[config.mk]
export PLATFORM = ihp-sg13g2
export DESIGN_NAME = split_flex_flat
export DESIGN_NICKNAME = d
export VERILOG_FILES = /design/src/rtl/split_flex_if.sv /design/src/rtl/split_flex.sv /design/src/flat_wrapper.sv
export SDC_FILE = /design/constraint.sdc
export NUM_CORES = 1
export LEC_CHECK = 0
export ABC_CLOCK_PERIOD_IN_PS = 1740
export BUFFER_PORTS_ARGS = -buffer_cell sg13g2_buf_2
export CAP_MARGIN = 40
export CORE_AREA = 22 22 266 269
export DETAILED_ROUTE_END_ITERATION = 10
export DIE_AREA = 0 0 288 291
export GPL_TIMING_DRIVEN = 0
export RECOVER_POWER = 25
export SYNTH_ARGS = -nofsm -noshare
export SYNTH_HDL_FRONTEND = slang
export SYNTH_SLANG_ARGS = --single-unit
[constraint.sdc]
create_clock -name clk -period 1.74 [get_ports clk]
set_input_delay 0 -clock clk [delete_from_list [all_inputs] [get_ports clk]]
set_output_delay 0 -clock clk [all_outputs]
set_load 0.005 [all_outputs]
[src/rtl/split_flex_if.sv]
// split_flex_if: sample-in / group-out bundle for split_flex.
// slave: in_data, in_nd, in_first, n_active in; out_data, out_nd, error out.
interface split_flex_if #(
    parameter int N_OUT_STREAMS     = 4,
    parameter int LOG_N_OUT_STREAMS = 2,
    parameter int WIDTH             = 32
);
    logic [WIDTH-1:0]               in_data;
    logic                           in_nd;
    logic                           in_first;
    logic [LOG_N_OUT_STREAMS:0]     n_active;
    logic [WIDTH*N_OUT_STREAMS-1:0] out_data;
    logic                           out_nd;
    logic                           error;

    modport slave (
        input  in_data, in_nd, in_first, n_active,
        output out_data, out_nd, error
    );

    modport master (
        output in_data, in_nd, in_first, n_active,
        input  out_data, out_nd, error
    );
endinterface

[src/rtl/split_flex.sv]
// split_flex: packs a serial sample stream into groups of n_active slots.
// Ports: clk, rst_n (sync, active-low), bus (split_flex_if.slave).
module split_flex #(
    parameter int N_OUT_STREAMS     = 4,
    parameter int LOG_N_OUT_STREAMS = 2,
    parameter int WIDTH             = 32
) (
    input  logic         clk,
    input  logic         rst_n,
    split_flex_if.slave  bus
);
    localparam int CW = LOG_N_OUT_STREAMS + 1;
    localparam logic [CW-1:0] N_C = CW'(N_OUT_STREAMS);

    typedef enum logic {
        IDLE,
        COLLECT
    } state_t;

    state_t                         state_q;
    logic [CW-1:0]                  cnt_q;
    logic [CW-1:0]                  n_act_q;
    logic [WIDTH-1:0]               slot_q [N_OUT_STREAMS];
    logic [WIDTH*N_OUT_STREAMS-1:0] out_q;
    logic                           nd_q;
    logic                           err_q;

    logic                           start;
    logic                           resync;
    logic [CW-1:0]                  n_sel;
    logic [CW-1:0]                  eff_n;
    logic [CW-1:0]                  idx;
    logic                           last;
    logic [WIDTH*N_OUT_STREAMS-1:0] next_out;

    // A group starts on any sample in IDLE, or on in_first (resync).
    always_comb begin
        start  = (state_q == IDLE) || bus.in_first;
        resync = bus.in_first && (state_q == COLLECT);
        if (bus.n_active == '0 || bus.n_active > N_C) begin
            n_sel = N_C;
        end else begin
            n_sel = bus.n_active;
        end
        eff_n = start ? n_sel : n_act_q;
        idx   = start ? '0 : cnt_q;
        last  = (idx == eff_n - CW'(1));
    end

    // Slots below idx hold this group's earlier samples; the current
    // sample lands at idx; everything above is zero. Only used when
    // idx is the last slot, so unused slots come out as zero.
    always_comb begin
        next_out = '0;
        for (int k = 0; k < N_OUT_STREAMS; k++) begin
            if (CW'(k) < idx) begin
                next_out[k*WIDTH +: WIDTH] = slot_q[k];
            end else if (CW'(k) == idx) begin
                next_out[k*WIDTH +: WIDTH] = bus.in_data;
            end
        end
    end

    always_ff @(posedge clk) begin
        if (!rst_n) begin
            state_q <= IDLE;
            cnt_q   <= '0;
            n_act_q <= N_C;
            out_q   <= '0;
            nd_q    <= 1'b0;
            err_q   <= 1'b0;
            for (int k = 0; k < N_OUT_STREAMS; k++) begin
                slot_q[k] <= '0;
            end
        end else begin
            nd_q  <= 1'b0;
            err_q <= 1'b0;
            if (bus.in_nd) begin
                n_act_q <= eff_n;
                err_q   <= resync;
                for (int k = 0; k < N_OUT_STREAMS; k++) begin
                    if (CW'(k) == idx) begin
                        slot_q[k] <= bus.in_data;
                    end
                end
                if (last) begin
                    out_q   <= next_out;
                    nd_q    <= 1'b1;
                    cnt_q   <= '0;
                    state_q <= IDLE;
                end else begin
                    cnt_q   <= idx + CW'(1);
                    state_q <= COLLECT;
                end
            end
        end
    end

    assign bus.out_data = out_q;
    assign bus.out_nd   = nd_q;
    assign bus.error    = err_q;
endmodule
[src/flat_wrapper.sv]
// flat-port wrapper written by rule: the top's interface ports become plain ports
module split_flex_flat 
#(
    parameter int N_OUT_STREAMS     = 4,
    parameter int LOG_N_OUT_STREAMS = 2,
    parameter int WIDTH             = 32
)
  (clk, rst_n, bus_in_data, bus_in_nd, bus_in_first, bus_n_active, bus_out_data, bus_out_nd, bus_error);
  split_flex_if #(.N_OUT_STREAMS(N_OUT_STREAMS), .LOG_N_OUT_STREAMS(LOG_N_OUT_STREAMS), .WIDTH(WIDTH)) bus_i ();
  input  logic clk;
  input  logic rst_n;
  input wire logic [$bits(bus_i.in_data)-1:0] bus_in_data;
  input wire logic [$bits(bus_i.in_nd)-1:0] bus_in_nd;
  input wire logic [$bits(bus_i.in_first)-1:0] bus_in_first;
  input wire logic [$bits(bus_i.n_active)-1:0] bus_n_active;
  output wire logic [$bits(bus_i.out_data)-1:0] bus_out_data;
  output wire logic [$bits(bus_i.out_nd)-1:0] bus_out_nd;
  output wire logic [$bits(bus_i.error)-1:0] bus_error;
  assign bus_i.in_data = bus_in_data;
  assign bus_i.in_nd = bus_in_nd;
  assign bus_i.in_first = bus_in_first;
  assign bus_i.n_active = bus_n_active;
  assign bus_out_data = bus_i.out_data;
  assign bus_out_nd = bus_i.out_nd;
  assign bus_error = bus_i.error;
  split_flex #(.N_OUT_STREAMS(N_OUT_STREAMS), .LOG_N_OUT_STREAMS(LOG_N_OUT_STREAMS), .WIDTH(WIDTH)) u_core (.clk(clk), .rst_n(rst_n), .bus(bus_i));
endmodule
; Word-level counts from Yosys, hierarchy flattened
; Memory sizes are Yosys's and may differ from the RTL's. A register that Yosys moved wholly into a read port is not among the register bits.
; Cells that the tools add are included.
[op_classes]
add_sub_neg = 2
magnitude_cmp = 5
eq_ne = 4
mux = 35
n_bitwise = 5
reduce_logical = 8
[op_table]
columns = operator, n
row1 = $mux W32, 12
row2 = $mux W1, 19
row3 = $mux W3, 4
row4 = $eq A2 B3 Y1 const A, 2
row5 = $logic_not A3 Y1, 2
row6 = $lt A1 B3 Y1 const A, 2
row7 = $lt A2 B3 Y1 const A, 2
row8 = $or A1 B1 Y1, 4
row9 = $reduce_and A2 Y1, 2
row10 = $add A3 B1 Y3 const B, 1
row11 = $eq A1 B3 Y1 const A, 1
row12 = $eq A3 B3 Y1, 1
row13 = $gt A3 B3 Y1 const B, 1
row14 = $sub A3 B1 Y3 const B, 1
row15 = $logic_or A1 B1 Y1, 2
row16 = $logic_and A1 B1 Y1, 1
row17 = $logic_not A1 Y1, 1
row18 = $not A1 Y1, 1
[word_totals]
register_bits = 137
mem_bits_rw = 128
input_bits = 39
elab_cells = 66
n_memories = 1
[mem_list]
columns = memory, words, width, read_ports, rd_ports_with_merged_regs, write_ports, line_no
row1 = u_core.slot_q, 4, 32, 4, 1, 4, split_flex.sv:23  ; logic [WIDTH-1:0] slot_q [N_OUT_STREAMS];

; Depth between registers and ports, before layout
; Gate-level depths: netlist of the first run.
[depth]
depth_word = 9
ltp_mapped = 9

; Least setup slack after synthesis of the first run
; Ideal clock, no wire load.
[synth_path]
path_kind = register to register
startpoint = register u_core.state_q
endpoint = register u_core.out_q[0], in the netlist u_core.bus.out_data[0], read port of u_core.slot_q
arrival_ps = 1272
required_time_ps = 1618
slack_ps = 346
path_stages_with_launch = 10
path_buffers = 4
cell_sequence = dfrbpq_1 -> nor2b_1 -> buf_2 -> mux2_1 -> or2_1 -> a221oi_1 -> buf_4 -> buf_16 -> buf_16 -> mux2_1
[synth_via]
elab_chain_len = 6
[synth_lines]
columns = element, line_no
row1 = from (decl), split_flex.sv:20  ; state_t state_q;
row2 = from (signal assigned), split_flex.sv:66  ; state_q <= IDLE;
row3 = from (signal assigned), split_flex.sv:90  ; state_q <= IDLE;
row4 = from (signal assigned), split_flex.sv:93  ; state_q <= COLLECT;
row5 = $not A1 Y1 *, split_flex.sv:38  ; start = (state_q == IDLE) || bus.in_first;
row6 = $logic_or A1 B1 Y1 *, split_flex.sv:38
row7 = $mux W3, split_flex.sv:45  ; eff_n = start ? n_sel : n_act_q;
row8 = $sub A3 B1 Y3, split_flex.sv:47  ; last = (idx == eff_n - CW'(1));
row9 = $eq A3 B3 Y1 *, split_flex.sv:47
row10 = $reduce_and A2 Y1 (no source line) *, n/a
row11 = to (decl), split_flex.sv:24  ; logic [WIDTH*N_OUT_STREAMS-1:0] out_q;
; Every way passes the cells marked *; elsewhere a longest branch is shown, timed or not.
; A chain may end at the register's enable or synchronous reset.

; Final worst setup path of the first run
[layout_path]
startpoint = register u_core.cnt_q[1]
endpoint = register u_core.out_q[11], in the netlist u_core.bus.out_data[11], read port of u_core.slot_q
[layout_via]
elab_chain_len = 3
[layout_lines]
columns = element, line_no
row1 = from (decl), split_flex.sv:21  ; logic [CW-1:0] cnt_q;
row2 = from (signal assigned), split_flex.sv:92  ; cnt_q <= idx + CW'(1);
row3 = $mux W3, split_flex.sv:46  ; idx = start ? '0 : cnt_q;
row4 = $eq A3 B3 Y1, split_flex.sv:47
row5 = $reduce_and A2 Y1 (no source line), n/a
; No other way between the ends.

==> results_dict.tcl, run 1 <==
set metrics [dict create \
    grt_pass1_vias 11340 \
    fillerInstances 3379 \
    yosysSeqAreaShare_pct 54.97 \
    synth.distinct_cells 29 \
    internal_power_mw 12.40 \
    max_stage_delay_ns 0.20 \
    post-route-min-period_ns 1.824 \
    critPathLaunchType "flip-flop" \
    ir_worst_vdd_v 0.01130 \
    crit_family "buffers and inverters" \
    worstPathArrival_ns 2.01 \
    synth_seq_cells 265 \
    die_h_um 291 \
    grtUsageTotal_pct 9.131 \
    vias 10900 \
    p_clk_share_pct 38.6 \
    drc 0 \
    drtIter0Drc 550 \
    start_util_pct 39.42 \
    worstHoldPathType "in -> reg" \
    htree_levels 3 \
    taps 0 \
    fp.dieW_um 288 \
    tightest_slew_ns 0.2944 \
    timing.final.ws_setup_ns -0.08413 \
    max_freq_mhz 548.2 \
    switching_share_pct 15.77 \
    design_area_um2 31090 \
    port_buffers 135 \
    status "finished with violations" \
    place.gp.congestion 0.5230 \
    layout.nets 1965 \
    clockBufferDepth 3 \
    hold_violations 0 \
    setup_tns_ns -3.618 \
    cts_sinks 265 \
    core-area_um2 59910 \
    placedCellCount 1814 \
    cts_root_buf "buf_8" \
    grt_pass1_wl_um 86710 \
    maxSlewViolCount 0 \
    cp_max_fo 8 \
    clkTransAtPathRegs_ns 0.03 \
    dp.final_hpwl_um 45610 \
    post-route-period-util_pct 104.8 \
    grt-ovfl-total 0 \
    antennaDiodeCount 0 \
    wire_per_inst_um 30.67 \
    syn_area_um2 23620 \
    yosys_warnings 1 \
    drt_pass1_iterations 5 \
    p_per_area_nw_per_um2 473.6 \
    routed_wl_um 59250 \
    rsz0062_at_grt "yes" \
    cts_tree "done" \
    critical_path_class "reg -> reg" \
    endpoint_kind "flip-flop" \
    seqPwrFrac_pct 56.7 \
    setup_viol 85 \
    maxSlewHeadroom_pct 88.26 \
    skew_ns 0.009555 \
    crit_top_cell "buf_16" \
    p_leak_nw 2005 \
    antenna_found_initial 0 \
    clkLatencyLatePin_ns 0.31 \
    die_area_um2 83810 \
    failed_checks "setup timing" \
    instances_no_fill 1932 \
    synthCells 1315 \
    dp_slack_ns -0.6955 \
    io_pins 169 \
    p_switching_mw 2.322 \
    hold_slack_ns 0.01290 \
    cts-buffers-inserted 43 \
    cap_violations 0 \
    multi_input_area_um2 8626 \
    rows 65 \
    regArea_um2 12990 \
    placed_area_um2 27500 \
    via_per_inst 5.641 \
    drv_fanout 0 \
    area_growth_pct 31.62 \
    crit_chain "xnor2_1 -> mux2_1 -> nand4_1 -> buf_1 -> a221oi_1 -> buf_4 -> buf_16 -> buf_16 -> buf_2 -> buf_8 -> buf_16 -> buf_16 -> mux2_1" \
    crit_buf_inv 8 \
    slowest_stage "dfrbpq_2" \
    crit_required_ns 1.93 \
    avgSynthCellArea_um2 17.96 \
    grt_max_degree 9 \
    drt.antenna.violating_nets 0 \
    combPwrFrac_pct 4.7 \
    drive_gt1_share_pct 11.80 \
]
## cell usage after synthesis, drive strengths merged
cell    number  area share [%]
or2          1           0.038
nand2b       6            0.23
and2       130             5.0
a22oi       97             4.5
nor3         6            0.26
dfrbpq     265              55
or4          1           0.061
nand4        2           0.092
mux2       131              10
o21ai      134             5.1
nand3b       1           0.054
nand2      133             4.1
and4         1           0.061
xnor2        2            0.12
a21oi       35             1.4
a221oi       1           0.061
nor2b       12            0.46
nand3       33             1.3
buf        146             7.2
nor2       107             3.3
inv         67             1.5
a21o         3            0.16
tiehi        1           0.031
## through the flow
step,util [%],power (mW)
6_report,51.89,14.72
2_1_floorplan,-,8.761
4_1_cts,51.44,14.71
3_3_place_gp,44.67,8.905
5_1_grt,51.89,15.04
3_5_place_dp,45.91,8.956
## cell families after synthesis
logic type             count (synthesis)  share of synthesized area, %
flip-flops                           265                         54.97
buffers and inverters                213                         8.720
XOR/XNOR                               2                        0.1229
AND/OR/NAND/NOR                      433                         14.90
AO/OA/AOI/OAI                        270                         11.19
other                                  1                       0.03073
multiplexers                         131                         10.06
## power by group through the flow
stage          combinational [mW]  clock, mW  sequential [mW]
2_1_floorplan               0.357          0             8.40
3_3_place_gp                0.498          0             8.41
3_5_place_dp                0.548          0             8.41
4_1_cts                     0.652       5.72             8.34
5_1_grt                     0.756       5.94             8.34
6_report                    0.693       5.69             8.34
## cell type report
cell class                 count  area share, %
buffer                       141          5.136
clock buffer                  50          6.665
clock inverter                 1        0.01751
inverter                      67          1.173
multi-input combinational    836          27.75
sequential                   265          41.78
tie                          265          6.187
timing repair buffer         307          11.29
## worst paths after layout
kind / from / end / slack (ns) / cells past startpoint
max reg2reg: u_core.cnt_q[1]$_SDFFE_PN0P_ / u_core.bus.out_data[11]$_SDFFE_PN0P_ / -0.08 / 13
max: u_core.cnt_q[1]$_SDFFE_PN0P_ / u_core.bus.out_data[11]$_SDFFE_PN0P_ / -0.08 / 13
min: bus_in_data[19] / u_core.slot_q[2][19]$_SDFFCE_PN0P_ / 0.01 / 3
min reg2reg: u_core.slot_q[1][10]$_SDFFCE_PN0P_ / u_core.slot_q[1][10]$_SDFFCE_PN0P_ / 0.30 / 2
## flip-flops by register name, summed over array words and instances, names as in the netlist
name / flops
u_core.bus.error: 1
u_core.bus.out_data: 128
u_core.bus.out_nd: 1
u_core.cnt_q: 3
u_core.n_act_q: 3
u_core.slot_q: 128
u_core.state_q: 1
## layer usage
metal	track usage [%]	share of wire, %	up-vias	routed length [um]
Metal2	22.56	52	5067	30540
Metal5	0	0	-	0
Metal1	-	-	5555	-
Metal3	14.60	45	277	26410
Metal4	0.2634	3.9	0	2305
## repair_timing
action | in CTS | in global routing
setup buffers | 38 | 14
hold endpoints to repair | 65 | 0
endpoints found under the setup margin | 188 | 153
hold buffers | 29 | 0
resized for setup | 60 | 51
pin swaps | 6 | 8
## cell usage in the layout, fill, tap and decap left out, drive strengths merged
cell type    instances
nand3b               1
buf                469
xnor2                2
a21o                 3
mux2               131
and4                 1
nand4                2
nor2               107
inv                 68
tiehi              265
or2                  1
nand3               33
and2               130
nor2b               12
nand2              133
a221oi               1
a22oi               97
dfrbpq             265
nor3                 6
nand2b               6
dlygate4sd3         29
a21oi               35
o21ai              134
or4                  1
## worst register-to-register path, stage delays in order, from the launching register on
cell	delay [ns]
dfrbpq_2	0.20
xnor2_1	0.13
mux2_1	0.16
nand4_1	0.16
buf_1	0.11
a221oi_1	0.19
buf_4	0.16
buf_16	0.08
buf_16	0.07
buf_2	0.08
buf_8	0.07
buf_16	0.07
buf_16	0.07
mux2_1	0.16
Power figures use the tool's default switching activity.
==> inputs of run 2 (changes only) <==
Settings changed: REMOVE_ABC_BUFFERS set to 1.
==> run 2 against run 1 <==
Final area down 4.4%. Total power decreased by 0.37%. Sequential cell count is the same. Utilization fell by 2.3 points. Critical path depth is 2 lower. Worst hold slack improved by 0.049 ns. Sequential share of layout area grew 1.9 points. Non-clock buffer count is 75 lower. The flow now finishes without violations. Setup slack gained 0.16 ns. Count of clock-buffer cells in the layout is the same. Die area stayed put.
==> results_dict.tcl, run 2 (synthesized netlist as in run 1, its figures left out) <==
set metrics [dict create \
    crit_required_ns 1.92 \
    internal_power_mw 12.33 \
    grtUsageTotal_pct 9.134 \
    cts_tree "done" \
    taps 0 \
    die_area_um2 83810 \
    drt.antenna.violating_nets 0 \
    cts_root_buf "buf_8" \
    max_freq_mhz 599.6 \
    post-route-period-util_pct 95.85 \
    dp.final_hpwl_um 44810 \
    instances_no_fill 1857 \
    combPwrFrac_pct 4.0 \
    worstPathArrival_ns 1.84 \
    switching_share_pct 15.95 \
    clockBufferDepth 3 \
    final_common_cell "tiehi" \
    setup_tns_ns 0 \
    dr_wl_metal3_um 27580 \
    critical_path_class "reg -> reg" \
    antennaDiodeCount 0 \
    core-area_um2 59910 \
    endpoint_kind "flip-flop" \
    final_cell_mix "tiehi (265), dfrbpq_1 (263), buf_1 (181), o21ai_1 (134), nand2_1 (132)" \
    skew_ns 0.006291 \
    post-route-min-period_ns 1.668 \
    wl_metal4_um 1978 \
    area_growth_pct 25.82 \
    routed_wl_um 59420 \
    htree_levels 3 \
    wire_per_inst_um 32.00 \
    drive_gt1_share_pct 11.95 \
    clkLatencyLatePin_ns 0.31 \
    worstHoldPathType "in -> reg" \
    fin_total_pwr_mw 14.67 \
    drtIter0Drc 536 \
    setup_viol 0 \
    rows 65 \
    p_per_area_nw_per_um2 493.6 \
    antenna_found_initial 0 \
    maxSlewHeadroom_pct 88.11 \
    io_pins 169 \
    vias 10680 \
    route.layer.metal2.wl_um 29860 \
    p_clk_share_pct 39.1 \
    hold_violations 0 \
    drt_pass1_iterations 5 \
    die_h_um 291 \
    cts-buffers-inserted 43 \
    layout.nets 1890 \
    grt_pass1_wl_um 86710 \
    ir_worst_vdd_v 0.02355 \
    p_leak_nw 2060 \
    start_util_pct 39.42 \
    grt_pass1_vias 11080 \
    seqPwrFrac_pct 56.9 \
    tightest_slew_ns 0.2982 \
    p_switching_mw 2.340 \
    grt-ovfl-total 0 \
    status "finished, final reports clean" \
    grt_max_degree 9 \
    clkTransAtPathRegs_ns 0.03 \
    maxSlewViolCount 0 \
    cp_max_fo 8 \
    via_per_inst 5.751 \
    drc 0 \
    cap_violations 0 \
    drv_fanout 0 \
    cts_sinks 265 \
    rsz0062_at_grt "yes" \
    place.gp.congestion 0.5240 \
    placedCellCount 1769 \
    port_buffers 168 \
    fp.dieW_um 288 \
    critPathLaunchType "flip-flop" \
]
## run 2: changes by cell type in the layout (fill, tap and decap cells not counted), moves of 6 or more
cell           delta
a21oi_2           -6
buf_1            -77
buf_4            +19
a21oi_1           +6
buf_16           -29
dlygate4sd3_1     +6
buf_8             +6
## run 2: worst max-delay path: stages (launching register included)
cell and delay, ns:
dfrbpq_1 0.18, buf_2 0.12, nand2b_2 0.13, nor3_2 0.12, buf_8 0.10, buf_4 0.12, nor2b_2 0.14, buf_8 0.12
buf_1 0.15, buf_1 0.21, nand2_1 0.09, o21ai_1 0.04
## run 2: worst paths after layout
path / start / cells past startpoint / slack (ns) / endpoint
max: u_core.cnt_q[0]$_SDFFE_PN0P_ / 11 / 0.07 / u_core.slot_q[2][15]$_SDFFCE_PN0P_
min: bus_n_active[0] / 5 / 0.06 / u_core.n_act_q[2]$_SDFFE_PN1P_
max reg2reg: u_core.cnt_q[0]$_SDFFE_PN0P_ / 11 / 0.07 / u_core.slot_q[2][15]$_SDFFCE_PN0P_
min reg2reg: u_core.slot_q[1][28]$_SDFFCE_PN0P_ / 2 / 0.30 / u_core.slot_q[1][28]$_SDFFCE_PN0P_
## run 2: cell type report
class | count | area, um2
Fill cell | 3453 | 30190
Inverter | 67 | 364.7
Multi-Input combinational cell | 836 | 8618
Clock inverter | 1 | 5.443
Timing Repair Buffer | 373 | 3749
Tie cell | 265 | 1923
Sequential cell | 265 | 12990
Clock buffer | 50 | 2072
## run 2: metal layers
metal	GRT usage (%)	part of all wire, %	vias up
Metal5	0	0	-
Metal4	0.1240	3.3	0
Metal3	15.11	46	269
Metal2	22.06	50	4995
Metal1	-	-	5415
## run 2: what timing repair did
| item | in CTS | in global routing |
|---|---|---|
| setup buffers | 8 | 0 |
| hold endpoints to repair | 131 | 0 |
| gates resized for setup | 115 | 44 |
| endpoints found under the setup margin | 242 | 189 |
| hold buffers | 35 | 0 |
| pin swaps | 3 | 3 |
## run 2: through the flow
stage,hold slack [ns],util (%),worst slack (ns),instance area (um2)
final,0.06212,49.60,0.07225,29720
after global routing,0.05240,49.60,-0.006698,29720
after CTS,0.03582,49.54,0.0009033,29680
after detailed placement,0.2062,44.37,-1.119,26580
after global placement,0.2068,42.34,-9.593,25370
after floorplan,0.06536,-,-5.981,23840
## run 2: power groups by stage
stage / sequential [mW] / clock, mW / combinational [mW]
after global routing: 8.34 / 5.98 / 0.647
after CTS: 8.34 / 5.77 / 0.568
final: 8.34 / 5.74 / 0.589
after floorplan: 8.41 / 0 / 0.366
after global placement: 8.41 / 0 / 0.638
after detailed placement: 8.41 / 0 / 0.493
